$ cat config.mk
export PLATFORM = asap7
export DESIGN_NAME = uart_tx_fifo
export DESIGN_NICKNAME = d
export VERILOG_FILES = /design/src/rtl/uart_pkg.sv /design/src/rtl/uart_fifo_mem.sv /design/src/rtl/uart_tx_fifo.sv
export SDC_FILE = /design/constraint.sdc
export NUM_CORES = 1
export LEC_CHECK = 0
export BUFFER_PORTS_ARGS = -buffer_cell BUFx2_ASAP7_75t_R
export CAP_MARGIN = 20
export CORE_MARGIN = 1
export CORE_UTILIZATION = 45
export CORNER = BC
export CTS_BUF_LIST = BUFx16f_ASAP7_75t_R
export DETAILED_ROUTE_END_ITERATION = 8
export GPL_ROUTABILITY_DRIVEN = 0
export HOLD_SLACK_MARGIN = 5.0
export PLACE_DENSITY = 0.7
export SETUP_SLACK_MARGIN = 50.0
export SLEW_MARGIN = 10
export SYNTH_ARGS = -nofsm -noshare
export SYNTH_HDL_FRONTEND = slang
export SYNTH_SLANG_ARGS = --single-unit
$ cat constraint.sdc
# times in ps, capacitances in fF
create_clock -name clk -period 525 [get_ports clk]
set_clock_uncertainty 10 [all_clocks]
set_input_delay 105 -clock clk [delete_from_list [all_inputs] [get_ports clk]]
set_output_delay 105 -clock clk [all_outputs]
set_load 3 [all_outputs]
$ cat src/rtl/uart_pkg.sv
// Shared constants and drain-FSM state encoding for the UART transmit buffer.
package uart_pkg;
    localparam int BYTE_W      = 8;
    localparam int ACK_TIMEOUT = 4;

    typedef enum logic [1:0] {
        S_IDLE = 2'd0,
        S_SEND = 2'd1,
        S_ACK  = 2'd2,
        S_WAIT = 2'd3
    } tx_state_t;
endpackage

$ cat src/rtl/uart_fifo_mem.sv
// DEPTH x 8 register array: synchronous write, combinational read, no reset.
module uart_fifo_mem
    import uart_pkg::*;
#(
    parameter int DEPTH_LOG2 = 4
) (
    input  logic                  clk,
    input  logic                  wr_en,
    input  logic [DEPTH_LOG2-1:0] wr_addr,
    input  logic [BYTE_W-1:0]     wr_data,
    input  logic [DEPTH_LOG2-1:0] rd_addr,
    output logic [BYTE_W-1:0]     rd_data
);
    logic [BYTE_W-1:0] mem [2**DEPTH_LOG2];

    always_ff @(posedge clk) begin
        if (wr_en) mem[wr_addr] <= wr_data;
    end

    assign rd_data = mem[rd_addr];
endmodule

$ cat src/rtl/uart_tx_fifo.sv
// Byte FIFO that drains into the serial transmitter via a data/strobe/ready handshake.
// Define UART_TX_FIFO_STRIP8_EN to clear bit 7 of every byte before it is stored.
module uart_tx_fifo
    import uart_pkg::*;
#(
    parameter int DEPTH_LOG2 = 4
) (
    input  logic                  clk,
    input  logic                  rst,
    input  logic [BYTE_W-1:0]     wr_data,
    input  logic                  wr_strobe,
    input  logic                  flush,
    output logic                  full,
    output logic                  empty,
    output logic [DEPTH_LOG2:0]   count,
    output logic                  overflow,
    output logic [BYTE_W-1:0]     tx_data,
    output logic                  tx_strobe,
    input  logic                  tx_ready,
    output tx_state_t             dbg_state
);
    localparam int                ACK_W     = $clog2(ACK_TIMEOUT);
    localparam logic [ACK_W-1:0]  ACK_LAST  = ACK_W'(ACK_TIMEOUT - 1);
    localparam logic [DEPTH_LOG2:0] DEPTH_CNT = (DEPTH_LOG2 + 1)'(2**DEPTH_LOG2);

    tx_state_t             state, state_nxt;
    logic [ACK_W-1:0]      ack_cnt;
    logic [DEPTH_LOG2-1:0] wr_ptr, rd_ptr;
    logic [DEPTH_LOG2:0]   count_nxt;
    logic [BYTE_W-1:0]     wr_byte, rd_byte;
    logic                  pop, wr_acc;

`ifdef UART_TX_FIFO_STRIP8_EN
    assign wr_byte = {1'b0, wr_data[BYTE_W-2:0]};
`else
    assign wr_byte = wr_data;
`endif

    uart_fifo_mem #(.DEPTH_LOG2(DEPTH_LOG2)) u_mem (
        .clk     (clk),
        .wr_en   (wr_acc),
        .wr_addr (wr_ptr),
        .wr_data (wr_byte),
        .rd_addr (rd_ptr),
        .rd_data (rd_byte)
    );

    // A flush edge never pops, so the cleared FIFO cannot hand out a stale byte.
    always_comb begin
        state_nxt = state;
        pop       = 1'b0;
        case (state)
            S_IDLE: if (!empty && tx_ready && !flush) begin
                pop       = 1'b1;
                state_nxt = S_SEND;
            end
            S_SEND: state_nxt = S_ACK;
            S_ACK: begin
                if (!tx_ready)                state_nxt = S_WAIT;
                else if (ack_cnt == ACK_LAST) state_nxt = S_IDLE;
            end
            S_WAIT: if (tx_ready) state_nxt = S_IDLE;
            default: state_nxt = S_IDLE;
        endcase
    end

    assign wr_acc = wr_strobe && !flush && (!full || pop);

    always_comb begin
        count_nxt = count;
        if (flush)              count_nxt = '0;
        else if (wr_acc && !pop) count_nxt = count + 1'b1;
        else if (pop && !wr_acc) count_nxt = count - 1'b1;
    end

    always_ff @(posedge clk or posedge rst) begin
        if (rst) begin
            state     <= S_IDLE;
            ack_cnt   <= '0;
            tx_strobe <= 1'b0;
            tx_data   <= '0;
        end else begin
            state     <= state_nxt;
            tx_strobe <= (state == S_SEND);
            ack_cnt   <= (state == S_ACK) ? ack_cnt + ACK_W'(1) : '0;
            if (pop) tx_data <= rd_byte;
        end
    end

    always_ff @(posedge clk or posedge rst) begin
        if (rst) begin
            wr_ptr   <= '0;
            rd_ptr   <= '0;
            count    <= '0;
            empty    <= 1'b1;
            full     <= 1'b0;
            overflow <= 1'b0;
        end else begin
            if (flush) begin
                wr_ptr   <= '0;
                rd_ptr   <= '0;
                overflow <= 1'b0;
            end else begin
                if (wr_acc)               wr_ptr   <= wr_ptr + 1'b1;
                if (pop)                  rd_ptr   <= rd_ptr + 1'b1;
                if (wr_strobe && !wr_acc) overflow <= 1'b1;
            end
            count <= count_nxt;
            empty <= (count_nxt == '0);
            full  <= (count_nxt == DEPTH_CNT);
        end
    end

    assign dbg_state = state;
endmodule

==> results of run 1 <==
==> layer usage <==
metal	part of all wire, %	up-vias	GRT usage (%)
M2	46	3975	20.0
M6	0	0	0
M5	1.4	0	1.69
M4	6.8	37	1.82
M1	-	2789	-
M3	46	296	14.3
M7	0	-	0
==> where the power goes <==
group          switching, mW  internal (mW)
registers             0.0417          0.530
logic                  0.135          0.154
clock network          0.203          0.324
==> logic make-up after synthesis <==
family / after synthesis
AOI/OAI and AO/OA: 237
xor gates and xnor gates: 5
buffers and inverters: 132
DFF: 157
other: 1
and+or+nand+nor: 306
==> stage by stage <==
stage	setup WS, ps	hold slack (ps)
after floorplan	212	33.6
after global placement	126	34.3
after detailed placement	123	34.4
after CTS	174	35.0
after global routing	160	33.2
final	169	33.2
==> cell usage in the layout (no fill, tap or decap), types with 2 or more instances in the layout <==
master	Yosys	final
AND2x2_ASAP7_75t_R	28	28
AND3x1_ASAP7_75t_R	22	22
AND4x1_ASAP7_75t_R	4	4
AO21x1_ASAP7_75t_R	46	46
AO31x2_ASAP7_75t_R	2	2
AO33x2_ASAP7_75t_R	8	8
AOI211x1_ASAP7_75t_R	2	2
AOI21x1_ASAP7_75t_R	2	2
BUFx16f_ASAP7_75t_R	0	18
BUFx2_ASAP7_75t_R	43	31
BUFx3_ASAP7_75t_R	10	4
DFFASRHQNx1_ASAP7_75t_R	29	29
DFFHQNx1_ASAP7_75t_R	128	128
INVx1_ASAP7_75t_R	62	65
INVx2_ASAP7_75t_R	1	4
INVx3_ASAP7_75t_R	0	7
NAND2x1_ASAP7_75t_R	187	187
NOR2x1_ASAP7_75t_R	19	19
OA211x2_ASAP7_75t_R	32	32
OA21x2_ASAP7_75t_R	123	123
OA22x2_ASAP7_75t_R	8	8
OAI21x1_ASAP7_75t_R	13	13
OR2x2_ASAP7_75t_R	5	5
OR3x1_ASAP7_75t_R	20	20
OR4x1_ASAP7_75t_R	15	15
OR5x1_ASAP7_75t_R	3	3
TIEHIx1_ASAP7_75t_R	1	29
XNOR2x2_ASAP7_75t_R	4	4
==> worst reg2reg max path, stage by stage (launching register included) <==
cell and delay [ps]:
DFFASRHQNx1_ASAP7_75t_R 54, AND3x1_ASAP7_75t_R 28, AND3x1_ASAP7_75t_R 57, OAI21x1_ASAP7_75t_R 47, OR4x1_ASAP7_75t_R 75, NAND2x1_ASAP7_75t_R 29, OA21x2_ASAP7_75t_R 18
==> synth_stat cells, drive strengths merged (3+ instances only) <==
| master | number | area, µm² |
|---|---|---|
| XNOR2 | 4 | 0.642 |
| OR3 | 20 | 1.75 |
| OR5 | 3 | 0.350 |
| OA22 | 8 | 1.17 |
| DFFHQN | 128 | 37.3 |
| AND2 | 28 | 2.45 |
| NOR2 | 19 | 1.66 |
| DFFASRHQN | 29 | 11.0 |
| AO21 | 46 | 4.02 |
| AO33 | 8 | 1.17 |
| AND4 | 4 | 0.408 |
| BUF | 69 | 7.16 |
| OA21 | 123 | 12.6 |
| AND3 | 22 | 1.92 |
| OAI21 | 13 | 1.52 |
| INV | 63 | 2.77 |
| NAND2 | 187 | 16.4 |
| OR4 | 15 | 1.53 |
| OA211 | 32 | 3.73 |
| OR2 | 5 | 0.437 |
==> registers in the layout (all words and copies together) (netlist names) <==
register,flops
empty,1
ack_cnt,2
u_mem.mem,128
wr_ptr,4
tx_strobe,1
overflow,1
tx_data,8
full,1
rd_ptr,4
count,5
dbg_state,2
==> final timing paths <==
| kind | from | end | slack [ps] | cells past startpoint |
|---|---|---|---|---|
| max in group asynchronous | rst | empty | 344 | 2 |
| setup reg to reg | dbg_state[0] | u_mem.mem[4][6] | 195 | 6 |
| hold reg to reg | count[4] | full | 33 | 2 |
| setup / recovery | flush | u_mem.mem[4][6] | 169 | 7 |
| min in group asynchronous | rst | overflow | 93 | 2 |
| hold / removal | count[4] | full | 33 | 2 |
==> cell type report <==
cell class | count | area (µm²) | share of cell area (%)
sequential | 157 | 48.3 | 40.7
clock inverter | 14 | 0.933 | 0.786
inverter | 63 | 2.77 | 2.33
tie | 29 | 1.27 | 1.07
clock buffer | 18 | 5.77 | 4.86
timing repair buffer | 35 | 2.61 | 2.20
multi-input combinational | 548 | 53.6 | 45.2
tap | 116 | 3.38 | 2.85
==> impl_summary.log, run 1 <==
[metrics] router iterations before antenna repair: 4
[metrics] count of unresolved DRC violations after routing: 0
[metrics] Buf+Inv Stages, Crit Path: 2
[metrics] clock-pin slew on the worst setup and hold paths: 10 ps
[metrics] number of rows created at floorplan: just under 60
[metrics] Layout Nets: 864
[metrics] Worst slew margin: a little over two fifths
[metrics] maximum clock rate: about 2800 MHz
[metrics] main combinational cell family by area after synthesis: simple AND/OR/NAND/NOR gates
[metrics] wire per inst: about 2.0 µm
[metrics] Post-Place Cell Area: ~110 µm²
[metrics] worst-skew pair later-pin latency: ~53 ps
[metrics] number of warning messages in the yosys log: 1
[metrics] critical path required time: roughly 550 ps
[metrics] area inside the core boundary: 246 µm²
[metrics] residual antenna-violating net count after detailed routing: 0
[metrics] final antenna diode count: 0
[metrics] M3 Wirelength: approximately 900 µm
[metrics] crit share post-route: between 60% and 70%
[metrics] Final min period: around 360 ps
[metrics] arrival time of data at the critical path endpoint: roughly 380 ps
[metrics] TritonCTS clock tree: built
[metrics] half-perimeter wire length after detailed placement: between 1000 and 1500 µm
[metrics] gate family responsible for the most delay along the worst path: simple AND/OR/NAND/NOR gates
[metrics] most common flop cell mapped by yosys: DFFHQNx1_ASAP7_75t_R
[metrics] M2 layer wirelength in the final routing: just over 900 µm
[metrics] cell area after technology mapping: ~110 µm²
[metrics] GRT Total Usage: between 7 and 8%
[metrics] post-CTS setup repair buffer count: 0
[metrics] maximum vdd drop: approximately 0.0054 V
[metrics] synthesis-stage register bit count: around 160
[metrics] type of the worst setup path: in2reg
[metrics] wire length of the first global-routing pass: around 3100 µm
[metrics] sort of element at the end of the critical path: flop
[metrics] simple-gate share of the synthesized area: about a quarter
[metrics] final design instance area without fill: 119 µm²
[metrics] mean instance size in the synthesized netlist: 0.134 µm²
[metrics] via/cell ratio: between 7 and 8
[metrics] Pins Over Slew Limit: 0
[metrics] result of the run: finished clean
[metrics] detailed-route via count: approximately 7000
[metrics] post-route total power: 1.39 mW
[metrics] PD cells: about 12000 mW/mm²
[metrics] maximum number of pins on one net before global-route repair: 50
[metrics] maximum clock path buffer count: 2
[metrics] number of clock sinks: 157
[metrics] leakage dissipation: between 70 and 80 nW
[metrics] number of cells produced by synthesis: ~840
[metrics] H-tree depth: 4
[metrics] distinct cell type count of the synthesized netlist: 33
[metrics] I/O Pins: 32
[metrics] full die area: around 320 µm²
[metrics] M4 Routed Length: 135 µm
[metrics] number of hold violations in the final report: 0
[metrics] max-capacitance violation count: 0
[metrics] fillcell total: 1196
[metrics] hold crit path type: reg2reg
[metrics] synthesized-area fraction occupied by ao, oa, aoi and oai cells: 22.7%
[metrics] count of port buffers added during placement: 31
[metrics] layout cell share with drive strength beyond 1: 32.1%
[metrics] final count of negative-setup-slack endpoints: 0
[metrics] CP startpoint kind: input pin
[metrics] number of global-route vias before repair: 6100
[metrics] die height: 17.8 µm
[metrics] Final Util: between 40% and 50%
[metrics] cell total after placement: 948
[metrics] cell chain of the critical path: BUFx2 > INVx2 > AND3x1 > OAI21x1 > OR4x1 > NAND2x1 > OA21x2
[metrics] GR Overflow Total: 0
[metrics] Final TNS setup: 0 ps
[metrics] non-filler instance count after layout: between 900 and 1000
[metrics] Async S/R FF share, synth: 18.5%
[metrics] CTS buffer count: 17
[metrics] drt initial violations: between 100 and 150
[metrics] Die Span X: around 18 µm
[metrics] slew at the pin closest to its max-slew limit: around 180 ps
[metrics] critical path fanouts, max: 17
[metrics] wirelength, routed: roughly 2000 µm
[metrics] Critical Path Max Stage Delay: between 70 and 80 ps
[metrics] fraction of the mapped netlist area in adder cells: 0%
[metrics] cell at the slowest stage of the critical path: OR4x1_ASAP7_75t_R
[metrics] unrepaired setup endpoints after global routing: false
[metrics] fraction of synthesized cell area in xor and xnor cells: less than 1%
[metrics] effective utilization at floorplan: 45.5%
[metrics] number of gates resized after cts: 0
[metrics] clock root cell: BUFx16f_ASAP7_75t_R
[metrics] post-synthesis to final-layout area growth: 6.04%
[metrics] sequential element share of the synthesized area: 43.2%
[metrics] number of hold buffers added after CTS: 0
No activity file was read; power rests on OpenSTA's default activity.
==> run 2: changes to the inputs <==
==> constraint.sdc (replaced) <==
# times in ps, capacitances in fF
create_clock -name clk -period 350 [get_ports clk]
set_clock_uncertainty 10 [all_clocks]
set_input_delay 70 -clock clk [delete_from_list [all_inputs] [get_ports clk]]
set_output_delay 70 -clock clk [all_outputs]
set_load 3 [all_outputs]
==> impl_summary.log, run 2 (same netlist as run 1, synthesis figures left out) <==
[metrics] Layout Nets: 870 (was 864)
[metrics] drt initial violations: 115 (was 137)
[metrics] unrepaired setup endpoints after global routing: false (unchanged)
[metrics] slew at the pin closest to its max-slew limit: 165 ps (was 180 ps)
[metrics] non-filler instance count after layout: 986 (was 980)
[metrics] FF-to-FF setup slack: 62 ps (was 195 ps)
[metrics] Final min period: 288 ps
[metrics] critical path endpoint: u_mem.mem[15][6] (was u_mem.mem[4][6])
[metrics] effective utilization at floorplan: 45.5% (unchanged)
[metrics] GRT Total Usage: 7.88% (was 7.69%)
[metrics] max FFs per register: 128 (unchanged)
[metrics] number of clock sinks: 157 (unchanged)
[metrics] number of rows created at floorplan: 58 (unchanged)
[metrics] wirelength, routed: 2040 µm (was 2000 µm)
[metrics] final count of negative-setup-slack endpoints: 0 (unchanged)
[metrics] PD cells: 17300 mW/mm² (was 11700 mW/mm²)
[metrics] Post-Place Cell Area: 113 µm² (was 112 µm²)
[metrics] leading cell type in the layout, fill and taps excluded: NAND2x1_ASAP7_75t_R (unchanged)
[metrics] final antenna diode count: 0 (unchanged)
[metrics] sort of element at the end of the critical path: flop (unchanged)
[metrics] wire per inst: 2.07 µm (was 2.04 µm)
[metrics] area inside the core boundary: 246 µm² (unchanged)
[metrics] maximum clock rate: about 3500 MHz
[metrics] type of the worst setup path: reg2reg (was in2reg)
[metrics] final design instance area without fill: 119 µm² (about the same)
[metrics] detailed-route via count: 7109 (was 7097)
[metrics] post-synthesis to final-layout area growth: 6.38% (was 6.04%)
[metrics] cell chain of the critical path: AND3x1 > AND3x1 > OAI21x1 > OR5x1 > NAND2x1 > OA21x2 (was BUFx2 > INVx2 > AND3x1 > OAI21x1 > OR4x1 > NAND2x1 > OA21x2)
[metrics] M4 Routed Length: 145 µm (was 135 µm)
[metrics] maximum clock path buffer count: 2 (unchanged)
[metrics] Worst setup startpoint: dbg_state[0] (was flush)
[metrics] post-CTS setup repair buffer count: 0 (unchanged)
[metrics] number of gates resized after cts: 0 (unchanged)
[metrics] Pins Over Slew Limit: 0 (unchanged)
[metrics] register name with the most flops: u_mem.mem (unchanged)
[metrics] I/O Pins: 32 (unchanged)
[metrics] max-capacitance violation count: 0 (unchanged)
[metrics] H-tree depth: 4 (unchanged)
[metrics] hold slack final: 34.3 ps (was 33.2 ps)
[metrics] maximum number of pins on one net before global-route repair: 83 (was 50)
[metrics] cell total after placement: 954 (was 948)
[metrics] Die Span X: 17.8 µm (unchanged)
[metrics] CTS buffer count: 17 (unchanged)
[metrics] critical path required time: 379 ps (was 548 ps)
[metrics] M3 Wirelength: 953 µm (was 919 µm)
[metrics] count of port buffers added during placement: 31 (unchanged)
[metrics] Final Util: 48.4% (was 48.2%)
[metrics] reg2reg end: u_mem.mem[15][6] (was u_mem.mem[4][6])
[metrics] clock root cell: BUFx16f_ASAP7_75t_R (unchanged)
[metrics] leakage dissipation: 77.3 nW (was 76.8 nW)
[metrics] worst-skew pair later-pin latency: 52 ps (was 53 ps)
[metrics] clock-pin slew on the worst setup and hold paths: 10 ps (about the same)
[metrics] top library cells by usage in the layout, fill and taps aside: NAND2x1_ASAP7_75t_R, DFFHQNx1_ASAP7_75t_R, OA21x2_ASAP7_75t_R (unchanged)
[metrics] arrival time of data at the critical path endpoint: 317 ps (was 378 ps)
[metrics] TritonCTS clock tree: built (unchanged)
[metrics] startpoint of the lowest-slack register-to-register path: dbg_state[0] (unchanged)
[metrics] wire length of the first global-routing pass: 3210 µm (was 3150 µm)
[metrics] die height: 17.8 µm (unchanged)
[metrics] leading registers by flop count: u_mem.mem (128), tx_data (8), count (5) (unchanged)
[metrics] maximum vdd drop: 0.00723 V (was 0.00537 V)
[metrics] post-route total power: 2.06 mW (was 1.39 mW)
[metrics] number of hold buffers added after CTS: 0 (unchanged)
[metrics] router iterations before antenna repair: 4 (unchanged)
[metrics] full die area: 316 µm² (unchanged)
[metrics] GR Overflow Total: 0 (unchanged)
[metrics] reg2reg path depth: 6 (unchanged)
[metrics] via/cell ratio: 7.21 (was 7.24)
[metrics] number of hold violations in the final report: 0 (unchanged)
[metrics] cell at the slowest stage of the critical path: OR5x1_ASAP7_75t_R (was OR4x1_ASAP7_75t_R)
[metrics] min setup slack post-route: 62.2 ps (was 169 ps)
[metrics] M2 layer wirelength in the final routing: 906 µm (was 914 µm)
[metrics] Critical Path Max Stage Delay: 82 ps (was 74 ps)
[metrics] count of unresolved DRC violations after routing: 0 (unchanged)
[metrics] Worst slew margin: 48.5% (was 43.7%)
[metrics] hold crit path type: in2async (was reg2reg)
[metrics] number of global-route vias before repair: 6259 (was 6100)
[metrics] residual antenna-violating net count after detailed routing: 0 (unchanged)
[metrics] worst slack at placement: 41.8 ps (was 123 ps)
[metrics] half-perimeter wire length after detailed placement: 1300 µm (about the same)
[metrics] Final TNS setup: 0 ps (unchanged)
[metrics] result of the run: finished clean (unchanged)
[metrics] layout cell share with drive strength beyond 1: 32.3% (was 32.1%)
[metrics] crit share post-route: between 80% and 90%
[metrics] critical path fanouts, max: 17 (unchanged)
[metrics] cell occurring most often along the worst timing path: AND3x1_ASAP7_75t_R
[metrics] CP startpoint kind: flop (was input pin)
==> run 2: worst min path at each step <==
stage | slack [ps] | start | end
floorplan | 34 | u_mem.mem[2][0] | u_mem.mem[2][0]
global placement | 35 | u_mem.mem[2][0] | u_mem.mem[2][0]
detailed placement | 35 | u_mem.mem[1][2] | u_mem.mem[1][2]
CTS | 33 | rst | dbg_state[1]
global route | 36 | u_mem.mem[2][3] | u_mem.mem[2][3]
finish | 34 | rst | count[3]
==> run 2: layout make-up <==
cell class                      count  area, µm²
Clock buffer                       17       5.45
Clock inverter                     15      0.991
Fill cell                        1223        127
Inverter                           63       2.77
Multi-Input combinational cell    548       53.6
Sequential cell                   157       48.3
Tap cell                          116       3.38
Tie cell                           29       1.27
Timing Repair Buffer               41       3.25
==> run 2: critical path: cells and delay by family (launching register included) <==
kind            cells  cell delay (ps)
simple gates        4              154
flops               1               56
compound gates      2               51
==> run 2: report_power, final <==
part | total, mW | switching [mW] | leakage, nW | internal (mW)
logic | 0.434 | 0.200 | 51.5 | 0.233
registers | 0.858 | 0.0628 | 19.7 | 0.795
clock network | 0.763 | 0.303 | 6.16 | 0.460
==> run 2: layer usage <==
metal	vias to the layer above	GRT usage, %	part of all wire [%]
M1	2801	-	-
M5	0	1.78	1.6
M6	0	0	0
M7	-	0	0
M2	3969	20.2	44
M4	37	1.88	7.1
M3	302	14.9	47
==> run 3: changes to the inputs <==
--- a/config.mk
+++ b/config.mk
@@ -5,6 +5,7 @@
 export SDC_FILE = /design/constraint.sdc
 export NUM_CORES = 1
 export LEC_CHECK = 0
+export ABC_AREA = 1
 export BUFFER_PORTS_ARGS = -buffer_cell BUFx2_ASAP7_75t_R
 export CAP_MARGIN = 20
 export CORE_MARGIN = 1
==> constraint.sdc (replaced) <==
# times in ps, capacitances in fF
create_clock -name clk -period 270 [get_ports clk]
set_clock_uncertainty 10 [all_clocks]
set_input_delay 54 -clock clk [delete_from_list [all_inputs] [get_ports clk]]
set_output_delay 54 -clock clk [all_outputs]
set_load 3 [all_outputs]
==> impl_summary.log, run 3 <==
[metrics] ranking of synthesized cells by instance count: OAI21x1_ASAP7_75t_R, INVx1_ASAP7_75t_R, DFFHQNx1_ASAP7_75t_R (was NAND2x1_ASAP7_75t_R, DFFHQNx1_ASAP7_75t_R, OA21x2_ASAP7_75t_R)
[metrics] post-synthesis to final-layout area growth: 10.9% (was 6.38%)
[metrics] sequential element share of the synthesized area: 36.3% (was 43.2%)
[metrics] Final Util: 50.6% (was 48.4%)
[metrics] distinct cell type count of the synthesized netlist: 33 (unchanged)
[metrics] result of the run: finished clean (unchanged)
[metrics] half-perimeter wire length after detailed placement: 1750 µm (was 1300 µm)
[metrics] count of unresolved DRC violations after routing: 0 (unchanged)
[metrics] relative contribution of combinational cells to total power: 26.6% (was 21.1%)
[metrics] non-filler instance count after layout: 1235 (was 986)
[metrics] unrepaired setup endpoints after global routing: true (was false)
[metrics] maximum vdd drop: 0.00874 V (was 0.00723 V)
[metrics] crit share post-route: 80.9% (was 82.2%)
[metrics] post-route total power: 3.06 mW (was 2.06 mW)
[metrics] GR Overflow Total: 0 (unchanged)
[metrics] worst slack at placement: 17.1 ps (was 41.8 ps)
[metrics] GRT Total Usage: 9.19% (was 7.88%)
[metrics] M3 Wirelength: 1360 µm (was 953 µm)
[metrics] type of the worst setup path: reg2reg (unchanged)
[metrics] Reg power frac: 36.5% (was 41.8%)
[metrics] reg2reg end: u_mem.mem[10][4] (was u_mem.mem[15][6])
[metrics] wirelength, routed: 2770 µm (was 2040 µm)
[metrics] Async S/R FF share, synth: 18.5% (unchanged)
[metrics] max FFs per register: 128 (unchanged)
[metrics] net switching component of the power: 1.02 mW (was 566 µW)
[metrics] number of hold violations in the final report: 0 (unchanged)
[metrics] number of cells produced by synthesis: 1040 (was 838)
[metrics] Worst setup startpoint: empty (was dbg_state[0])
[metrics] worst-skew pair later-pin latency: 53 ps (was 52 ps)
[metrics] startpoint of the lowest-slack register-to-register path: empty (was dbg_state[0])
[metrics] TritonCTS clock tree: built (unchanged)
[metrics] cell area after technology mapping: 133 µm² (was 112 µm²)
[metrics] full die area: 369 µm² (was 316 µm²)
[metrics] residual antenna-violating net count after detailed routing: 0 (unchanged)
[metrics] maximum number of pins on one net before global-route repair: 33 (was 83)
[metrics] area inside the core boundary: 292 µm² (was 246 µm²)
[metrics] number of global-route vias before repair: 7832 (was 6259)
[metrics] mean instance size in the synthesized netlist: 0.128 µm² (was 0.134 µm²)
[metrics] final design instance area without fill: 148 µm² (was 119 µm²)
[metrics] number of rows created at floorplan: 63 (was 58)
[metrics] clock root cell: BUFx16f_ASAP7_75t_R (unchanged)
[metrics] CP startpoint kind: flop (unchanged)
[metrics] critical path fanouts, max: 16 (was 17)
[metrics] PD cells: 20700 mW/mm² (was 17300 mW/mm²)
[metrics] Die Span X: 19.2 µm (was 17.8 µm)
[metrics] top library cells by usage in the layout, fill and taps aside: OAI21x1_ASAP7_75t_R, INVx1_ASAP7_75t_R, DFFHQNx1_ASAP7_75t_R (was NAND2x1_ASAP7_75t_R, DFFHQNx1_ASAP7_75t_R, OA21x2_ASAP7_75t_R)
[metrics] Synth area leader: DFFHQNx1_ASAP7_75t_R (unchanged)
[metrics] I/O Pins: 32 (unchanged)
[metrics] leading cell type in the layout, fill and taps excluded: OAI21x1_ASAP7_75t_R (was NAND2x1_ASAP7_75t_R)
[metrics] hold slack final: 14.9 ps (was 34.3 ps)
[metrics] top sig layer: M5 (unchanged)
[metrics] number of clock sinks: 157 (unchanged)
[metrics] Post-Place Cell Area: 137 µm² (was 113 µm²)
[metrics] number of warning messages in the yosys log: 1 (unchanged)
[metrics] reg2reg path depth: 9 (was 6)
[metrics] clock-pin slew on the worst setup and hold paths: 11 ps (was 10 ps)
[metrics] cell types occupying the most area after synthesis: DFFHQNx1_ASAP7_75t_R, OAI21x1_ASAP7_75t_R, DFFASRHQNx1_ASAP7_75t_R (was DFFHQNx1_ASAP7_75t_R, NAND2x1_ASAP7_75t_R, OA21x2_ASAP7_75t_R)
[metrics] drt initial violations: 180 (was 115)
[metrics] max-capacitance violation count: 0 (unchanged)
[metrics] Final min period: 218 ps (was 288 ps)
[metrics] CTS buffer count: 17 (unchanged)
[metrics] detailed-route via count: 8959 (was 7109)
[metrics] die height: 19.2 µm (was 17.8 µm)
[metrics] synthesis-stage register bit count: 157 (unchanged)
[metrics] top-area cell type share of the netlist area: 28.0% (was 33.3%)
[metrics] M4 Routed Length: 251 µm (was 145 µm)
[metrics] hold crit path type: in2async (unchanged)
[metrics] sort of element at the end of the critical path: flop (unchanged)
[metrics] count of port buffers added during placement: 31 (unchanged)
[metrics] min setup slack post-route: 51.6 ps (was 62.2 ps)
[metrics] cell total after placement: 1185 (was 954)
[metrics] part of the power in the clock network: 36.9% (was 37.1%)
[metrics] layout cell share with drive strength beyond 1: 14.3% (was 32.3%)
[metrics] internal power component: 2.03 mW (was 1.49 mW)
[metrics] sw frac: 33.4% (was 27.5%)
[metrics] via/cell ratio: 7.25 (was 7.21)
[metrics] M2 layer wirelength in the final routing: 1140 µm (was 906 µm)
[metrics] critical path endpoint: u_mem.mem[10][4] (was u_mem.mem[15][6])
[metrics] Pins Over Slew Limit: 0 (unchanged)
[metrics] router iterations before antenna repair: 4 (unchanged)
[metrics] wire length of the first global-routing pass: 4230 µm (was 3210 µm)
[metrics] Final TNS setup: 0 ps (unchanged)
[metrics] Layout Nets: 1109 (was 870)
[metrics] critical path required time: 296 ps (was 379 ps)
[metrics] register name with the most flops: u_mem.mem (unchanged)
[metrics] effective utilization at floorplan: 45.6% (was 45.5%)
[metrics] final antenna diode count: 0 (unchanged)
[metrics] arrival time of data at the critical path endpoint: 244 ps (was 317 ps)
[metrics] maximum clock rate: 4580 MHz (was 3470 MHz)
[metrics] wire per inst: 2.24 µm (was 2.07 µm)
[metrics] slew at the pin closest to its max-slew limit: 116 ps (was 165 ps)
[metrics] leading registers by flop count: u_mem.mem (128), tx_data (8), count (5) (unchanged)
[metrics] library cell with the highest instance count after synthesis: OAI21x1_ASAP7_75t_R (was NAND2x1_ASAP7_75t_R)
[metrics] most common flop cell mapped by yosys: DFFHQNx1_ASAP7_75t_R (unchanged)
[metrics] leakage dissipation: 92.5 nW (was 77.3 nW)
[metrics] final count of negative-setup-slack endpoints: 0 (unchanged)
[metrics] number of hold buffers added after CTS: 0 (unchanged)
[metrics] maximum clock path buffer count: 2 (unchanged)
[metrics] FF-to-FF setup slack: 52 ps (was 62 ps)
[metrics] H-tree depth: 4 (unchanged)
[metrics] Worst slew margin: 63.6% (was 48.5%)
run 3: final cells by class:
type                       count  area [µm²]
clock buffer                  19        6.09
clock inverter                13        2.10
fill                        1468         144
inverter                     185        8.33
multi-input combinational    626        69.7
sequential                   157        48.3
tap                          126        3.67
tie                           29        1.27
timing repair buffer          80        8.22
run 3: worst min-delay path by stage:
| stage | start | endpoint | slack [ps] |
|---|---|---|---|
| 4_1_cts | rst | ack_cnt[0] | 14 |
| 5_1_grt | rst | ack_cnt[0] | 14 |
| 3_5_place_dp | ack_cnt[0] | ack_cnt[1] | 30 |
| 6_report | rst | tx_strobe | 15 |
| 3_3_place_gp | ack_cnt[1] | ack_cnt[1] | 29 |
| 2_1_floorplan | ack_cnt[0] | ack_cnt[1] | 27 |
run 3: cell families (layout without fill, tap and decap cells):
family / after synthesis / in the layout / share of synthesized area [%]
buffers and inverters: 256 / 297 / 11.5
other: 1 / 29 / 0.0328
flip-flops: 157 / 157 / 36.3
XOR/XNOR: 6 / 6 / 0.722
AND/OR/NAND/NOR: 259 / 259 / 21.8
AO/OA/AOI/OAI: 361 / 361 / 29.7
run 3: worst max-delay path, stage by stage (launching register included):
cell                     delay [ps]
DFFASRHQNx1_ASAP7_75t_R          49
NAND2x2_ASAP7_75t_R              15
NOR2x2_ASAP7_75t_R               11
NAND2x2_ASAP7_75t_R              11
AO21x2_ASAP7_75t_R               22
NOR2x2_ASAP7_75t_R               15
NAND2x2_ASAP7_75t_R              23
BUFx12f_ASAP7_75t_R              20
OAI21x1_ASAP7_75t_R              12
OAI21x1_ASAP7_75t_R               7
run 3: power groups by stage:
stage	registers, mW	clock network, mW	logic, mW
4_1_cts	1.12	1.13	0.798
3_5_place_dp	1.14	0	0.775
2_1_floorplan	1.14	0	0.669
6_report	1.11	1.13	0.814
3_3_place_gp	1.14	0	0.769
5_1_grt	1.12	1.16	0.852
run 3: metal layers:
layer / vias up / global-route usage (%)
M7: - / 0
M6: 0 / 0
M5: 0 / 1.17
M4: 30 / 2.25
M3: 446 / 18.4
M2: 5047 / 22.9
M1: 3436 / -
run 3: what timing repair did:
action                     in CTS  in global routing
setup buffers                   9                  5
setup endpoints to repair     129                119
gates resized for setup        10                 25
pin swaps                       5                 13
cloned                          1                  3
